**config.mk**
```make
export PLATFORM = asap7
export DESIGN_NAME = dino_obstacle
export DESIGN_NICKNAME = d
export VERILOG_FILES = /design/src/rtl/dino_pkg.sv /design/src/rtl/lfsr16.sv /design/src/rtl/dino_obstacle.sv
export SDC_FILE = /design/constraint.sdc
export NUM_CORES = 1
export LEC_CHECK = 0
export BUFFER_PORTS_ARGS = -buffer_cell BUFx2_ASAP7_75t_R
export CORE_MARGIN = 1
export CORE_UTILIZATION = 45
export CORNER = BC
export DETAILED_ROUTE_END_ITERATION = 10
export PLACE_DENSITY_LB_ADDON = 0.05
export SLEW_MARGIN = 20
export SYNTH_ARGS = -nofsm -noshare
export SYNTH_HDL_FRONTEND = slang
export SYNTH_HIERARCHICAL = 1
export SYNTH_MINIMUM_KEEP_SIZE = 0
export SYNTH_SLANG_ARGS = --single-unit
```
**constraint.sdc**
```tcl
# times in ps, capacitances in fF
create_clock -name clk_25MHz -period 405 [get_ports clk_25MHz]
set_input_delay 20.25 -clock clk_25MHz [delete_from_list [all_inputs] [get_ports clk_25MHz]]
set_output_delay 20.25 -clock clk_25MHz [all_outputs]
set_load 1 [all_outputs]
```
**src/rtl/dino_pkg.sv**
```systemverilog
// -----------------------------------------------------------------------------
// dino_pkg
// Shared definitions for the dino runner: dino_state encodings (shared with the
// dino controller and the VGA renderer), the obstacle FSM state enum, playfield
// geometry defaults, and a small box-overlap helper.
// Geometry constants are 11 bits wide so that "edge + width" never wraps when
// compared against 10-bit screen coordinates.
// -----------------------------------------------------------------------------
package dino_pkg;

  // dino_state encodings driven by the dino controller
  localparam logic [3:0] DS_STOP = 4'b0000;
  localparam logic [3:0] DS_RUN  = 4'b0001;
  localparam logic [3:0] DS_JUMP = 4'b0011;
  localparam logic [3:0] DS_DOWN = 4'b0010;
  localparam logic [3:0] DS_DIE  = 4'b0110;

  // Obstacle-field FSM
  typedef enum logic [1:0] {
    ST_IDLE = 2'd0,
    ST_RUN  = 2'd1,
    ST_HIT  = 2'd2
  } obs_state_e;

  // Geometry (pixels)
  localparam logic [9:0]  SPAWN_X     = 10'd640;
  localparam logic [10:0] GROUND_Y    = 11'd443;
  localparam logic [10:0] DINO_W      = 11'd40;
  localparam logic [10:0] DINO_H      = 11'd43;
  localparam logic [10:0] DINO_DUCK_H = 11'd26;
  localparam logic [10:0] CACTUS_W    = 11'd20;
  localparam logic [10:0] CACTUS_H    = 11'd40;
  localparam logic [10:0] BIRD_Y      = 11'd380;
  localparam logic [10:0] BIRD_W      = 11'd30;
  localparam logic [10:0] BIRD_H      = 11'd30;

  // Pacing
  localparam logic [6:0]  GAP_MIN     = 7'd40;
  localparam logic [3:0]  SPEED_INIT  = 4'd4;
  localparam logic [3:0]  SPEED_MAX   = 4'd12;

  // Spawn randomiser
  localparam logic [15:0] LFSR_SEED   = 16'hACE1;
  localparam logic [15:0] LFSR_MASK   = 16'hB400;

  // Half-open box overlap: [ax0,ax1) x [ay0,ay1) against [bx0,bx1) x [by0,by1)
  function automatic logic box_hit(
    input logic [10:0] ax0, input logic [10:0] ax1,
    input logic [10:0] ay0, input logic [10:0] ay1,
    input logic [10:0] bx0, input logic [10:0] bx1,
    input logic [10:0] by0, input logic [10:0] by1
  );
    return (ax0 < bx1) && (bx0 < ax1) && (ay0 < by1) && (by0 < ay1);
  endfunction

endpackage

```
**src/rtl/lfsr16.sv**
```systemverilog
// -----------------------------------------------------------------------------
// lfsr16
// 16-bit right-shifting Galois LFSR (mask 16'hB400), advancing every clock.
// Ports:
//   clk    in  : clock
//   rst_n  in  : asynchronous active-low reset, loads SEED
//   state  out : current 16-bit LFSR state
// Parameter:
//   SEED       : reset value (must be nonzero)
// -----------------------------------------------------------------------------
module lfsr16
  import dino_pkg::*;
#(
  parameter logic [15:0] SEED = LFSR_SEED
) (
  input  logic        clk,
  input  logic        rst_n,
  output logic [15:0] state
);

  always_ff @(posedge clk or negedge rst_n) begin
    if (!rst_n) begin
      state <= SEED;
    end else begin
      state <= {1'b0, state[15:1]} ^ (state[0] ? LFSR_MASK : 16'h0000);
    end
  end

endmodule

```
**src/rtl/dino_obstacle.sv**
```systemverilog
// -----------------------------------------------------------------------------
// dino_obstacle
// Obstacle field and collision detector for the dino runner. Scrolls up to two
// obstacles leftward on each 100 Hz tick, spawns new ones after pseudo-random
// gaps, keeps the score/speed, and raises a sticky kill on dino/obstacle
// overlap.
//
// Build option: define DINO_OBSTACLE_BIRD_EN to enable bird obstacles (spawn
// type taken from lfsr[7], bird boxes collide). Without it every obstacle is a
// cactus and obs_type is tied to 0.
//
// Handshake/timing: tick_100Hz is a one-cycle enable; start is a level. There
// is no backpressure -- every registered output changes on the clock edge
// after the cycle that caused it, and kill follows the overlap by one cycle.
//
// Ports:
//   clk_25MHz  in      : clock
//   rst_n      in      : asynchronous active-low reset
//   tick_100Hz in      : game tick enable
//   start      in      : start / restart request
//   dino_x     in [9:0]: dino left edge
//   dino_y     in [8:0]: dino top edge when standing
//   dino_state in [3:0]: dino controller state (dino_pkg DS_*)
//   kill       out     : registered collision flag, sticky until restart
//   score      out[15:0]: ticks survived, saturating
//   speed      out[3:0]: pixels per tick
//   obs_valid  out[1:0]: slot occupied
//   obs0_x     out[9:0]: slot 0 left edge
//   obs1_x     out[9:0]: slot 1 left edge
//   obs_type   out[1:0]: 0 = cactus, 1 = bird
//   state_dbg  out[1:0]: current FSM state (obs_state_e encoding)
// -----------------------------------------------------------------------------
module dino_obstacle
  import dino_pkg::*;
(
  input  logic        clk_25MHz,
  input  logic        rst_n,
  input  logic        tick_100Hz,
  input  logic        start,
  input  logic [9:0]  dino_x,
  input  logic [8:0]  dino_y,
  input  logic [3:0]  dino_state,
  output logic        kill,
  output logic [15:0] score,
  output logic [3:0]  speed,
  output logic [1:0]  obs_valid,
  output logic [9:0]  obs0_x,
  output logic [9:0]  obs1_x,
  output logic [1:0]  obs_type,
  output logic [1:0]  state_dbg
);

  obs_state_e        state, state_nxt;
  logic              hit;
  logic              enter_run, run_tick, kill_nxt;

  logic [15:0]       lfsr;
  logic              lfsr_unused;

  logic [1:0][9:0]   obs_x_q, x_nxt;
  logic [1:0]        valid_nxt;
  logic [6:0]        gap_q, gap_dec, gap_nxt;
  logic [15:0]       score_nxt;
  logic [6:0]        spd_sum;
  logic [3:0]        speed_nxt;
  logic [1:0]        hit_vec;
  logic [10:0]       dx0, dx1, dy0, dy1;

`ifdef DINO_OBSTACLE_BIRD_EN
  logic [1:0]        bird_q, bird_nxt;
`endif

  // ---------------------------------------------------------------------------
  // Free-running spawn randomiser
  // ---------------------------------------------------------------------------
  lfsr16 #(.SEED(LFSR_SEED)) u_lfsr (
    .clk   (clk_25MHz),
    .rst_n (rst_n),
    .state (lfsr)
  );

  // Only the low byte feeds spawn decisions.
  assign lfsr_unused = ^lfsr[15:6];

  // ---------------------------------------------------------------------------
  // Collision (combinational, from registered obstacles and live dino inputs)
  // ---------------------------------------------------------------------------
  always_comb begin
    dx0 = {1'b0, dino_x};
    dx1 = dx0 + DINO_W;
    dy1 = {2'b00, dino_y} + DINO_H;
    // Ducking keeps the bottom edge and lowers the top edge.
    dy0 = (dino_state == DS_DOWN) ? ({2'b00, dino_y} + (DINO_H - DINO_DUCK_H))
                                  : {2'b00, dino_y};
  end

  always_comb begin
    hit_vec = 2'b00;
    for (int i = 0; i < 2; i++) begin
      if (obs_valid[i] && (dino_state != DS_STOP)) begin
`ifdef DINO_OBSTACLE_BIRD_EN
        if (bird_q[i]) begin
          hit_vec[i] = box_hit(dx0, dx1, dy0, dy1,
                               {1'b0, obs_x_q[i]}, {1'b0, obs_x_q[i]} + BIRD_W,
                               BIRD_Y, BIRD_Y + BIRD_H);
        end else begin
          hit_vec[i] = box_hit(dx0, dx1, dy0, dy1,
                               {1'b0, obs_x_q[i]}, {1'b0, obs_x_q[i]} + CACTUS_W,
                               GROUND_Y - CACTUS_H, GROUND_Y);
        end
`else
        hit_vec[i] = box_hit(dx0, dx1, dy0, dy1,
                             {1'b0, obs_x_q[i]}, {1'b0, obs_x_q[i]} + CACTUS_W,
                             GROUND_Y - CACTUS_H, GROUND_Y);
`endif
      end
    end
  end

  assign hit = |hit_vec;

  // ---------------------------------------------------------------------------
  // FSM: state register
  // ---------------------------------------------------------------------------
  always_ff @(posedge clk_25MHz or negedge rst_n) begin
    if (!rst_n) begin
      state <= ST_IDLE;
    end else begin
      state <= state_nxt;
    end
  end

  // FSM: next state
  always_comb begin
    state_nxt = state;
    case (state)
      ST_IDLE: if (start) state_nxt = ST_RUN;
      ST_RUN:  if (hit)   state_nxt = ST_HIT;
      ST_HIT:  if (start) state_nxt = ST_RUN;
      default: state_nxt = ST_IDLE;
    endcase
  end

  // FSM: outputs (datapath controls). A tick coinciding with an overlap is
  // dropped so the frozen field shows the positions that caused the hit.
  always_comb begin
    enter_run = 1'b0;
    run_tick  = 1'b0;
    kill_nxt  = 1'b0;
    case (state)
      ST_IDLE: enter_run = start;
      ST_RUN: begin
        kill_nxt = hit;
        run_tick = tick_100Hz && !hit;
      end
      ST_HIT: begin
        enter_run = start;
        kill_nxt  = !start;
      end
      default: ;
    endcase
  end

  assign state_dbg = state;

  // ---------------------------------------------------------------------------
  // Tick update: move, then spawn into what is free after the move, then score
  // ---------------------------------------------------------------------------
  always_comb begin
    valid_nxt = obs_valid;
    x_nxt     = obs_x_q;
`ifdef DINO_OBSTACLE_BIRD_EN
    bird_nxt  = bird_q;
`endif
    for (int i = 0; i < 2; i++) begin
      if (obs_valid[i]) begin
        // Retire instead of subtracting so a slot never wraps to ~1023.
        if (obs_x_q[i] < {6'd0, speed}) begin
          valid_nxt[i] = 1'b0;
        end else begin
          x_nxt[i] = obs_x_q[i] - {6'd0, speed};
        end
      end
    end

    // The counter reaching zero on this tick (or already parked at zero with
    // both slots busy) triggers a spawn attempt.
    gap_dec = (gap_q != 7'd0) ? (gap_q - 7'd1) : 7'd0;
    gap_nxt = gap_dec;
    if (gap_dec == 7'd0) begin
      if (!valid_nxt[0]) begin
        valid_nxt[0] = 1'b1;
        x_nxt[0]     = SPAWN_X;
`ifdef DINO_OBSTACLE_BIRD_EN
        bird_nxt[0]  = lfsr[7];
`endif
        gap_nxt      = GAP_MIN + {1'b0, lfsr[5:0]};
      end else if (!valid_nxt[1]) begin
        valid_nxt[1] = 1'b1;
        x_nxt[1]     = SPAWN_X;
`ifdef DINO_OBSTACLE_BIRD_EN
        bird_nxt[1]  = lfsr[7];
`endif
        gap_nxt      = GAP_MIN + {1'b0, lfsr[5:0]};
      end
    end

    score_nxt = (&score) ? score : (score + 16'd1);
    spd_sum   = {3'b000, SPEED_INIT} + {1'b0, score_nxt[15:10]};
    speed_nxt = (spd_sum > {3'b000, SPEED_MAX}) ? SPEED_MAX : spd_sum[3:0];
  end

  // ---------------------------------------------------------------------------
  // Datapath registers
  // ---------------------------------------------------------------------------
  always_ff @(posedge clk_25MHz or negedge rst_n) begin
    if (!rst_n) begin
      kill      <= 1'b0;
      score     <= 16'd0;
      speed     <= SPEED_INIT;
      obs_valid <= 2'b00;
      obs_x_q   <= '0;
      gap_q     <= GAP_MIN;
    end else begin
      kill <= kill_nxt;
      if (enter_run) begin
        // Restart: empty field, fresh score/speed, full initial gap.
        obs_valid <= 2'b00;
        score     <= 16'd0;
        speed     <= SPEED_INIT;
        gap_q     <= GAP_MIN;
      end else if (run_tick) begin
        obs_valid <= valid_nxt;
        obs_x_q   <= x_nxt;
        gap_q     <= gap_nxt;
        score     <= score_nxt;
        speed     <= speed_nxt;
      end
    end
  end

`ifdef DINO_OBSTACLE_BIRD_EN
  always_ff @(posedge clk_25MHz or negedge rst_n) begin
    if (!rst_n) begin
      bird_q <= 2'b00;
    end else if (run_tick && !enter_run) begin
      bird_q <= bird_nxt;
    end
  end

  assign obs_type = bird_q;
`else
  assign obs_type = 2'b00;
`endif

  assign obs0_x = obs_x_q[0];
  assign obs1_x = obs_x_q[1];

endmodule

```
==> flow_summary.yaml, run 1 <==
die:
  rows: 47
  pin_count: 74
  initial_core_util_pct: 46.1
  dieWidth_um: 15.0
  die_h_um: 15.0
  core_um2: 164
  floorplan.die_area_um2: 224
global_route:
  grt_max_degree: 40
  grt_pass1_wl_um: 2570
  grtUsageTotal_pct: 8.70
  grt_overflow: 0
  grt_pass1_vias: 5323
worst_setup_path:
  cp-start-kind: "flop"
  r2r_setup_slack_ps: 43
  reg2reg_from: "speed[0]$_DFFE_PN0P_"
  crit_path_end_kind: "flop"
  crit_arrival_ps: 394
  critPathRequiredTime_ps: 437
  critPathBufInv: 2
  worst-r2r-cell-count: 13
  path_cells: "INVx1 -> AND2x2 -> FAx1 -> INVx1 -> FAx1 -> FAx1 -> AND3x1 -> AND2x2 -> AND3x1 -> AO21x1 -> OR2x2 -> AOI21x1 -> OA22x2"
  max_stage_delay_ps: 49
  cp_max_fo: 8
  r2r-end: "obs1_x[7]$_DFFE_PN0P_"
  crit_family: "simple AND/OR/NAND/NOR gates"
  critical_path_class: "flop to flop"
  slowest_stage: "DFFASRHQNx1"
  crit_top_cell: "FAx1"
power_and_ir_drop:
  peakVddDrop_mv: 3.54
  leakage_nw: 44.4
  power_density_mw_per_mm2: 13500
place:
  io_buffer_count: 71
  dp_cells: 767
  place_area_um2: 83.7
  dpl.hpwl_um: 1250
  gp_routability_congestion: 0.577
clock_tree:
  clock-root-buffer: "BUFx4"
  cts.hold.buffers_added: 1
  cts_tree: "done"
  numClockSinks: 68
  clock_latency_ps: 46
  cts_setup_buffers: 0
  clkTransAtPathRegs_ps: 16
  cts_made_buffers: 9
  cts-htree-levels: 3
  ctsResizeCount: 0
  cts_buffer_depth: 2
status:
  outcome: "finished, final reports clean"
sta:
  setup_violations: 0
  relSlewSlack_pct: 57.1
  rsz0062_at_grt: "no"
  period_minus_slack_ps: 362
  max_clock_freq_mhz: 2760
  fin_crit_sh_pct: 89.4
  setup_tns_ps: 0
  slew_violations: 0
  hold_viol: 0
  worstMarginPinSlew_ps: 137
  skew_ps: 3.57
routing:
  via_count: 5684
  drt_wl_total_um: 1620
  wl_per_cell_um: 2.07
  route.detailed.drc: 0
  ant_nets: 0
  dr.pass1.iters: 4
  drt_iter0_drc: 203
  avgViaCountPerCell: 7.25
finish:
  area_growth_pct: 13.1
  fin_area_um2: 85.5
  layout.nets: 719
  nFillCells: 924
  stdcell_count: 784
  drive_above_1_share_pct: 32.2
  insertedDiodeCount: 0
synthesis:
  syn_avg_cell_area_um2: 0.133
  synth_area_um2: 75.6
  ys_warn_count: 33
  synth_cells: 569
worst_hold_path:
  hold_end: "state_dbg[1]$_DFFE_PN0P_"
  hold_path_class: "primary input to flop"
  hold_depth: 4
  hp-start: "start"
job:
  maxCapViolations: 0
registers in the layout, indices dropped and copies added (netlist names):
name	cells
score	16
obs0_x	10
u_lfsr/state	16
state_dbg	2
speed	4
gap_q	7
obs1_x	10
kill	1
obs_valid	2
how the worst max path moves through the flow:
stage                                    start                    end  slack, ps  depth (start not counted)
final                     speed[0]$_DFFE_PN0P_  obs1_x[7]$_DFFE_PN0P_         43                         13
after global routing      speed[0]$_DFFE_PN0P_  obs1_x[7]$_DFFE_PN0P_         30                         13
after CTS                 speed[0]$_DFFE_PN0P_  obs1_x[7]$_DFFE_PN0P_         43                         13
after detailed placement  speed[0]$_DFFE_PN0P_  obs1_x[7]$_DFFE_PN0P_         47                         13
after global placement    speed[0]$_DFFE_PN0P_  obs1_x[7]$_DFFE_PN0P_         54                         13
after floorplan           speed[0]$_DFFE_PN0P_   gap_q[5]$_DFFE_PN1P_         62                         16
cells in the final DEF, fill, tap and decap left out, types with 12 or more instances in the layout:
cell and n:
INVx1 83, NAND2x1 19, BUFx2 76, AND3x1 28, OAI22x1 12, DFFASRHQNx1 68, AO22x1 16, OR4x1 13
TIEHIx1 68, AOI21x1 13, NOR2x1 22, AND2x2 24, OR2x2 12, OR3x1 28, OA21x2 32, AO21x1 35
where the power goes:
part	switching, W	total (W)	internal, W	leakage, nW
sequential	0.000108	0.000371	0.000264	7.34
combinational	0.000285	0.000601	0.000316	35.8
clock	0.0000866	0.000178	0.0000912	1.24
stage by stage:
| step | hold WS [ps] | utilization (%) | setup WS, ps | total power [W] |
|---|---|---|---|---|
| 3_3_place_gp | 31.8 | 51.1 | 53.6 | 0.000973 |
| 4_1_cts | 0.163 | 52.1 | 43.3 | 0.00116 |
| 5_1_grt | 5.12 | 52.2 | 29.7 | 0.00119 |
| 2_1_floorplan | -5.54 | - | 61.5 | 0.000880 |
| 3_5_place_dp | 31.3 | 51.1 | 47.3 | 0.000977 |
| 6_report | 6.16 | 52.2 | 42.9 | 0.00115 |
layer usage:
metal  vias up  wire length, µm  GRT usage (%)
M7           -                0              0
M2        3183              619           19.5
M3         295              837           18.5
M6           0                0              0
M1        2147                -              -
M4          59              104           1.59
M5           0               62           2.67
tightest hold or removal path, delay by kind of cell:
kind                   cells  cell delay [ps]
buffers and inverters      2               23
and+or+nand+nor            2               21
cell type report:
| cell class | count | area, µm² | share of cell area [%] |
|---|---|---|---|
| Multi-Input combinational cell | 372 | 42.5 | 49.8 |
| Sequential cell | 68 | 25.8 | 30.2 |
| Timing Repair Buffer | 81 | 6.02 | 7.05 |
| Inverter | 84 | 3.69 | 4.32 |
| Tie cell | 70 | 3.06 | 3.58 |
| Tap cell | 94 | 2.74 | 3.21 |
| Clock buffer | 14 | 1.55 | 1.81 |
| Clock inverter | 1 | 0.0729 | 0.0853 |
No activity file was read; power rests on OpenSTA's default activity.
==> run 2: changes to the inputs <==
==> constraint.sdc (replaced) <==
# times in ps, capacitances in fF
create_clock -name clk_25MHz -period 440 [get_ports clk_25MHz]
set_input_delay 22 -clock clk_25MHz [delete_from_list [all_inputs] [get_ports clk_25MHz]]
set_output_delay 22 -clock clk_25MHz [all_outputs]
set_load 1 [all_outputs]
==> flow_summary.yaml, run 2 (synthesized netlist as in run 1, its figures left out) <==
sta:
  hold_viol: 0
  fin_crit_sh_pct: 85.2
  rsz0062_at_grt: "no"
  worstMarginPinSlew_ps: 148
  finalWorstSetupSlack_ps: 65.0
  slew_violations: 0
  period_minus_slack_ps: 375
  max_clock_freq_mhz: 2670
  holdWs_ps: 1.61
  skew_ps: 4.21
  setup_violations: 0
  relSlewSlack_pct: 53.7
  setup_tns_ps: 0
clock_tree:
  cts.hold.buffers_added: 1
  cts_buffer_depth: 2
  ctsResizeCount: 0
  clkTransAtPathRegs_ps: 19
  cts_made_buffers: 9
  cts_tree: "done"
  clock-root-buffer: "BUFx4"
  clock_latency_ps: 48
  cts_setup_buffers: 0
  numClockSinks: 68
  cts-htree-levels: 3
die:
  core_um2: 164
  floorplan.die_area_um2: 224
  die_h_um: 15.0
  pin_count: 74
  rows: 47
  initial_core_util_pct: 46.1
  dieWidth_um: 15.0
place:
  dp_cells: 763
  place_area_um2: 83.3
  dpl.hpwl_um: 1230
  dp_slack_ps: 71.6
  io_buffer_count: 71
  gp_routability_congestion: 0.601
global_route:
  grt_pass1_wl_um: 2610
  grt_max_degree: 43
  grt_pass1_vias: 5277
  grtUsageTotal_pct: 8.86
  grt_overflow: 0
power_and_ir_drop:
  swShare_pct: 42.5
  pwr-share-seq_pct: 32.8
  p_int_w: 0.000609
  p_comb_share_pct: 51.2
  p_switching_w: 0.000451
  leakage_nw: 44.1
  peakVddDrop_mv: 3.15
  p_clk_share_pct: 16.0
  power_density_mw_per_mm2: 12500
finish:
  area_growth_pct: 12.7
  fin_area_um2: 85.1
  reg_top3: "score x16, u_lfsr/state x16"
  mostFrequentLayoutCells: "83 x INVx1, 72 x BUFx2, 68 x DFFASRHQNx1, 68 x TIEHIx1, 35 x AO21x1"
  insertedDiodeCount: 0
  final_common_cell: "INVx1"
  drive_above_1_share_pct: 31.8
  layout.nets: 714
  nFillCells: 895
  stdcell_count: 780
worst_setup_path:
  cp-start-kind: "flop"
  crit_path_end_kind: "flop"
  cp_max_fo: 11
  critPathRequiredTime_ps: 471
  worst-r2r-cell-count: 12
  critical_path_class: "flop to flop"
  crit_arrival_ps: 406
routing:
  dr.pass1.iters: 4
  via_count: 5815
  wl_per_cell_um: 2.11
  m2_length_um: 632
  top_layer: "M5"
  avgViaCountPerCell: 7.46
  ant_nets: 0
  drt_wl_total_um: 1650
  wl_m3_um: 844
  route.detailed.drc: 0
  drt_iter0_drc: 152
  wl_m4_um: 107
job:
  maxCapViolations: 0
worst_hold_path:
  hold_path_class: "primary input to async pin"
status:
  outcome: "finished, final reports clean"
run 2: cell count changes in the layout (fill, tap and decap cells not counted):
cell / before / now
INVx3: 1 / 4
BUFx3: 8 / 4
INVx5: 0 / 1
BUFx2: 76 / 72
run 2: worst paths after layout:
check | startpoint | end | slack [ps]
setup reg to reg | obs1_x[2]$_DFFE_PN0P_ | gap_q[3]$_DFFE_PN1P_ | 65
max in group asynchronous | rst_n | gap_q[5]$_DFFE_PN1P_ | 328
setup / recovery | obs1_x[2]$_DFFE_PN0P_ | gap_q[3]$_DFFE_PN1P_ | 65
hold / removal | rst_n | u_lfsr/state[8]$_DFF_PN0_ | 2
hold reg to reg | u_lfsr/state[12]$_DFF_PN0_ | u_lfsr/state[11]$_DFF_PN1_ | 31
min in group clk_25MHz | start | kill$_DFF_PN0_ | 8
run 2: metrics by stage:
stage	utilization (%)	power, W
after global placement	50.9	0.000890
after global routing	52.0	0.00110
after CTS	52.0	0.00106
after floorplan	-	0.000810
final	52.0	0.00106
after detailed placement	50.9	0.000894
run 2: power groups by stage:
| stage | Sequential, W | Combinational (W) | Clock (W) |
|---|---|---|---|
| after global routing | 0.000354 | 0.000567 | 0.000179 |
| final | 0.000348 | 0.000543 | 0.000169 |
| after CTS | 0.000347 | 0.000544 | 0.000171 |
| after global placement | 0.000352 | 0.000538 | 0 |
| after floorplan | 0.000292 | 0.000518 | 0 |
| after detailed placement | 0.000352 | 0.000543 | 0 |
run 2: layer usage:
metal  vias to the layer above  global-route usage, %
M1                        2137                      -
M2                        3268                   20.1
M3                         341                   18.7
M4                          69                   1.66
M5                           0                   2.64
M6                           0                      0
M7                           -                      0
run 2: worst max-delay path: stages, from the launching register on:
cell and delay [ps]:
DFFASRHQNx1 73, INVx1 31, FAx1 31, FAx1 23, INVx1 18, AND3x1 24
AND2x2 22, AND3x1 23, AO21x1 37, OA21x2 31, INVx1 11, OA222x2 24
AOI21x1 9
run 2: area by class of cell:
| cell class | instances | area (µm²) | area share [%] |
|---|---|---|---|
| clock buffer | 11 | 1.33 | 1.56 |
| clock inverter | 5 | 0.394 | 0.462 |
| inverter | 84 | 3.69 | 4.33 |
| multi-input combinational | 372 | 42.5 | 50.0 |
| sequential | 68 | 25.8 | 30.3 |
| tap | 94 | 2.74 | 3.22 |
| tie | 70 | 3.06 | 3.60 |
| timing repair buffer | 76 | 5.60 | 6.58 |
==> run 3: changes to the inputs <==
--- a/config.mk
+++ b/config.mk
@@ -7,7 +7,7 @@
 export LEC_CHECK = 0
 export BUFFER_PORTS_ARGS = -buffer_cell BUFx2_ASAP7_75t_R
 export CORE_MARGIN = 1
-export CORE_UTILIZATION = 45
+export CORE_UTILIZATION = 50
 export CORNER = BC
 export DETAILED_ROUTE_END_ITERATION = 10
 export PLACE_DENSITY_LB_ADDON = 0.05
==> flow_summary.yaml, run 3 (synthesized netlist as in run 1, its figures left out) <==
place:
  dpl.hpwl_um: 1190
  dp_cells: 758
  place_area_um2: 83.2
  io_buffer_count: 71
  dp_slack_ps: 70.0
  gp_routability_congestion: 0.576
finish:
  mostFrequentLayoutCells: "83 x INVx1, 75 x BUFx2, 68 x DFFASRHQNx1, 68 x TIEHIx1, 35 x AO21x1"
  stdcell_count: 775
  nFillCells: 837
  final_common_cell: "INVx1"
  area_growth_pct: 12.1
  insertedDiodeCount: 0
  drive_above_1_share_pct: 31.7
  layout.nets: 713
  reg_top3: "score x16, u_lfsr/state x16"
  multi_input_area_um2: 42.5
  fin_area_um2: 84.7
  ff_latch_area_um2: 25.8
routing:
  dr.pass1.iters: 4
  avgViaCountPerCell: 7.47
  drt_iter0_drc: 192
  via_count: 5793
  drt_wl_total_um: 1570
  wl_m3_um: 815
  wl_m4_um: 124
  top_layer: "M5"
  wl_per_cell_um: 2.03
  route.detailed.drc: 0
  ant_nets: 0
  m2_length_um: 575
die:
  dieWidth_um: 14.3
  floorplan.die_area_um2: 204
  core_um2: 149
  pin_count: 74
  die_h_um: 14.3
  rows: 45
  initial_core_util_pct: 50.7
sta:
  rsz0062_at_grt: "no"
  worstMarginPinSlew_ps: 155
  max_clock_freq_mhz: 2680
  hold_viol: 0
  setup_tns_ps: 0
  period_minus_slack_ps: 374
  slew_violations: 0
  skew_ps: 3.59
  relSlewSlack_pct: 51.7
  setup_violations: 0
  finalWorstSetupSlack_ps: 66.3
  fin_crit_sh_pct: 84.9
worst_setup_path:
  cp_max_fo: 8
  r2r_setup_slack_ps: 66
  critPathRequiredTime_ps: 472
  slowest_stage: "DFFASRHQNx1"
  path_cells: "INVx1 -> AND2x2 -> FAx1 -> INVx1 -> FAx1 -> FAx1 -> AND3x1 -> AND2x2 -> AND3x1 -> AO21x1 -> OR2x2 -> AOI21x1 -> OA22x2"
  reg2reg_from: "speed[0]$_DFFE_PN0P_"
  crit_path_end_kind: "flop"
  crit_top_cell: "FAx1"
  crit_arrival_ps: 406
  worst-r2r-cell-count: 13
  max_stage_delay_ps: 48
  critical_path_class: "flop to flop"
  r2r-end: "obs1_x[7]$_DFFE_PN0P_"
  cp-start-kind: "flop"
clock_tree:
  cts-htree-levels: 3
  numClockSinks: 68
  cts_made_buffers: 9
  cts_tree: "done"
  clock_latency_ps: 47
  clock-root-buffer: "BUFx4"
  cts_buffer_depth: 2
  clkTransAtPathRegs_ps: 17
  cts_setup_buffers: 0
power_and_ir_drop:
  power_density_mw_per_mm2: 12200
  swShare_pct: 42.8
  p_switching_w: 0.000442
  power_w: 0.00103
  peakVddDrop_mv: 2.55
  p_int_w: 0.000591
  p_comb_share_pct: 52.2
  p_clk_share_pct: 14.1
  leakage_nw: 43.7
  pwr-share-seq_pct: 33.7
worst_hold_path:
  hold_path_class: "primary input to async pin"
status:
  outcome: "finished, final reports clean"
global_route:
  grt_max_degree: 45
  grtUsageTotal_pct: 9.19
  grt_pass1_vias: 5233
  grt_pass1_wl_um: 2480
  grt_overflow: 0
job:
  maxCapViolations: 0
[run 3: changes by cell type in the layout (fill, tap and decap cells not counted), sizes merged]
cell / before / now
INV: 89 / 88
[run 3: how the worst max path moves through the flow]
stage          slack (ps)  cells after the start             startpoint               endpoint
2_1_floorplan          97                     16   speed[0]$_DFFE_PN0P_   gap_q[5]$_DFFE_PN1P_
3_3_place_gp           73                     12  obs1_x[2]$_DFFE_PN0P_   gap_q[3]$_DFFE_PN1P_
3_5_place_dp           70                     13   speed[0]$_DFFE_PN0P_  obs1_x[7]$_DFFE_PN0P_
4_1_cts                66                     13   speed[0]$_DFFE_PN0P_  obs1_x[7]$_DFFE_PN0P_
5_1_grt                53                     13   speed[0]$_DFFE_PN0P_  obs1_x[7]$_DFFE_PN0P_
6_report               66                     13   speed[0]$_DFFE_PN0P_  obs1_x[7]$_DFFE_PN0P_
[run 3: cell type report]
class | count | share of cell area [%]
Multi-Input combinational cell | 372 | 50.2
Sequential cell | 68 | 30.4
Timing Repair Buffer | 75 | 6.57
Inverter | 84 | 4.35
Tie cell | 70 | 3.61
Tap cell | 90 | 3.10
Clock buffer | 12 | 1.34
Clock inverter | 4 | 0.361
[run 3: per-layer routing]
layer	track usage, %	vias up
M3	19.4	351
M7	0	-
M2	20.4	3234
M6	0	0
M5	3.11	0
M1	-	2140
M4	1.68	68
[run 3: per-stage QoR]
stage	hold slack, ps	util [%]
after floorplan	-3.79	-
after detailed placement	31.3	55.9
final	0.606	56.9
after global routing	2.24	56.9
after global placement	31.1	55.9
after CTS	4.18	56.9
[run 3: power groups by stage]
stage / sequential (W) / clock [W] / combinational [W]
CTS: 0.000347 / 0.000148 / 0.000541
global placement: 0.000351 / 0 / 0.000536
finish: 0.000348 / 0.000146 / 0.000540
global route: 0.000355 / 0.000156 / 0.000563
floorplan: 0.000292 / 0 / 0.000518
detailed placement: 0.000352 / 0 / 0.000539
[run 3: critical path, delay by kind of cell (launching register included)]
kind | cells | cell delay [ps]
adders and majority gates | 3 | 72
and+or+nand+nor | 5 | 115
AOI/OAI and AO/OA | 3 | 91
DFF | 1 | 48
buffers and inverters | 2 | 30
[run 3: repair_timing]
item	4_1_cts	5_1_grt
endpoints found under the hold margin	2	0
hold buffers	1	0
resized for setup	0	0
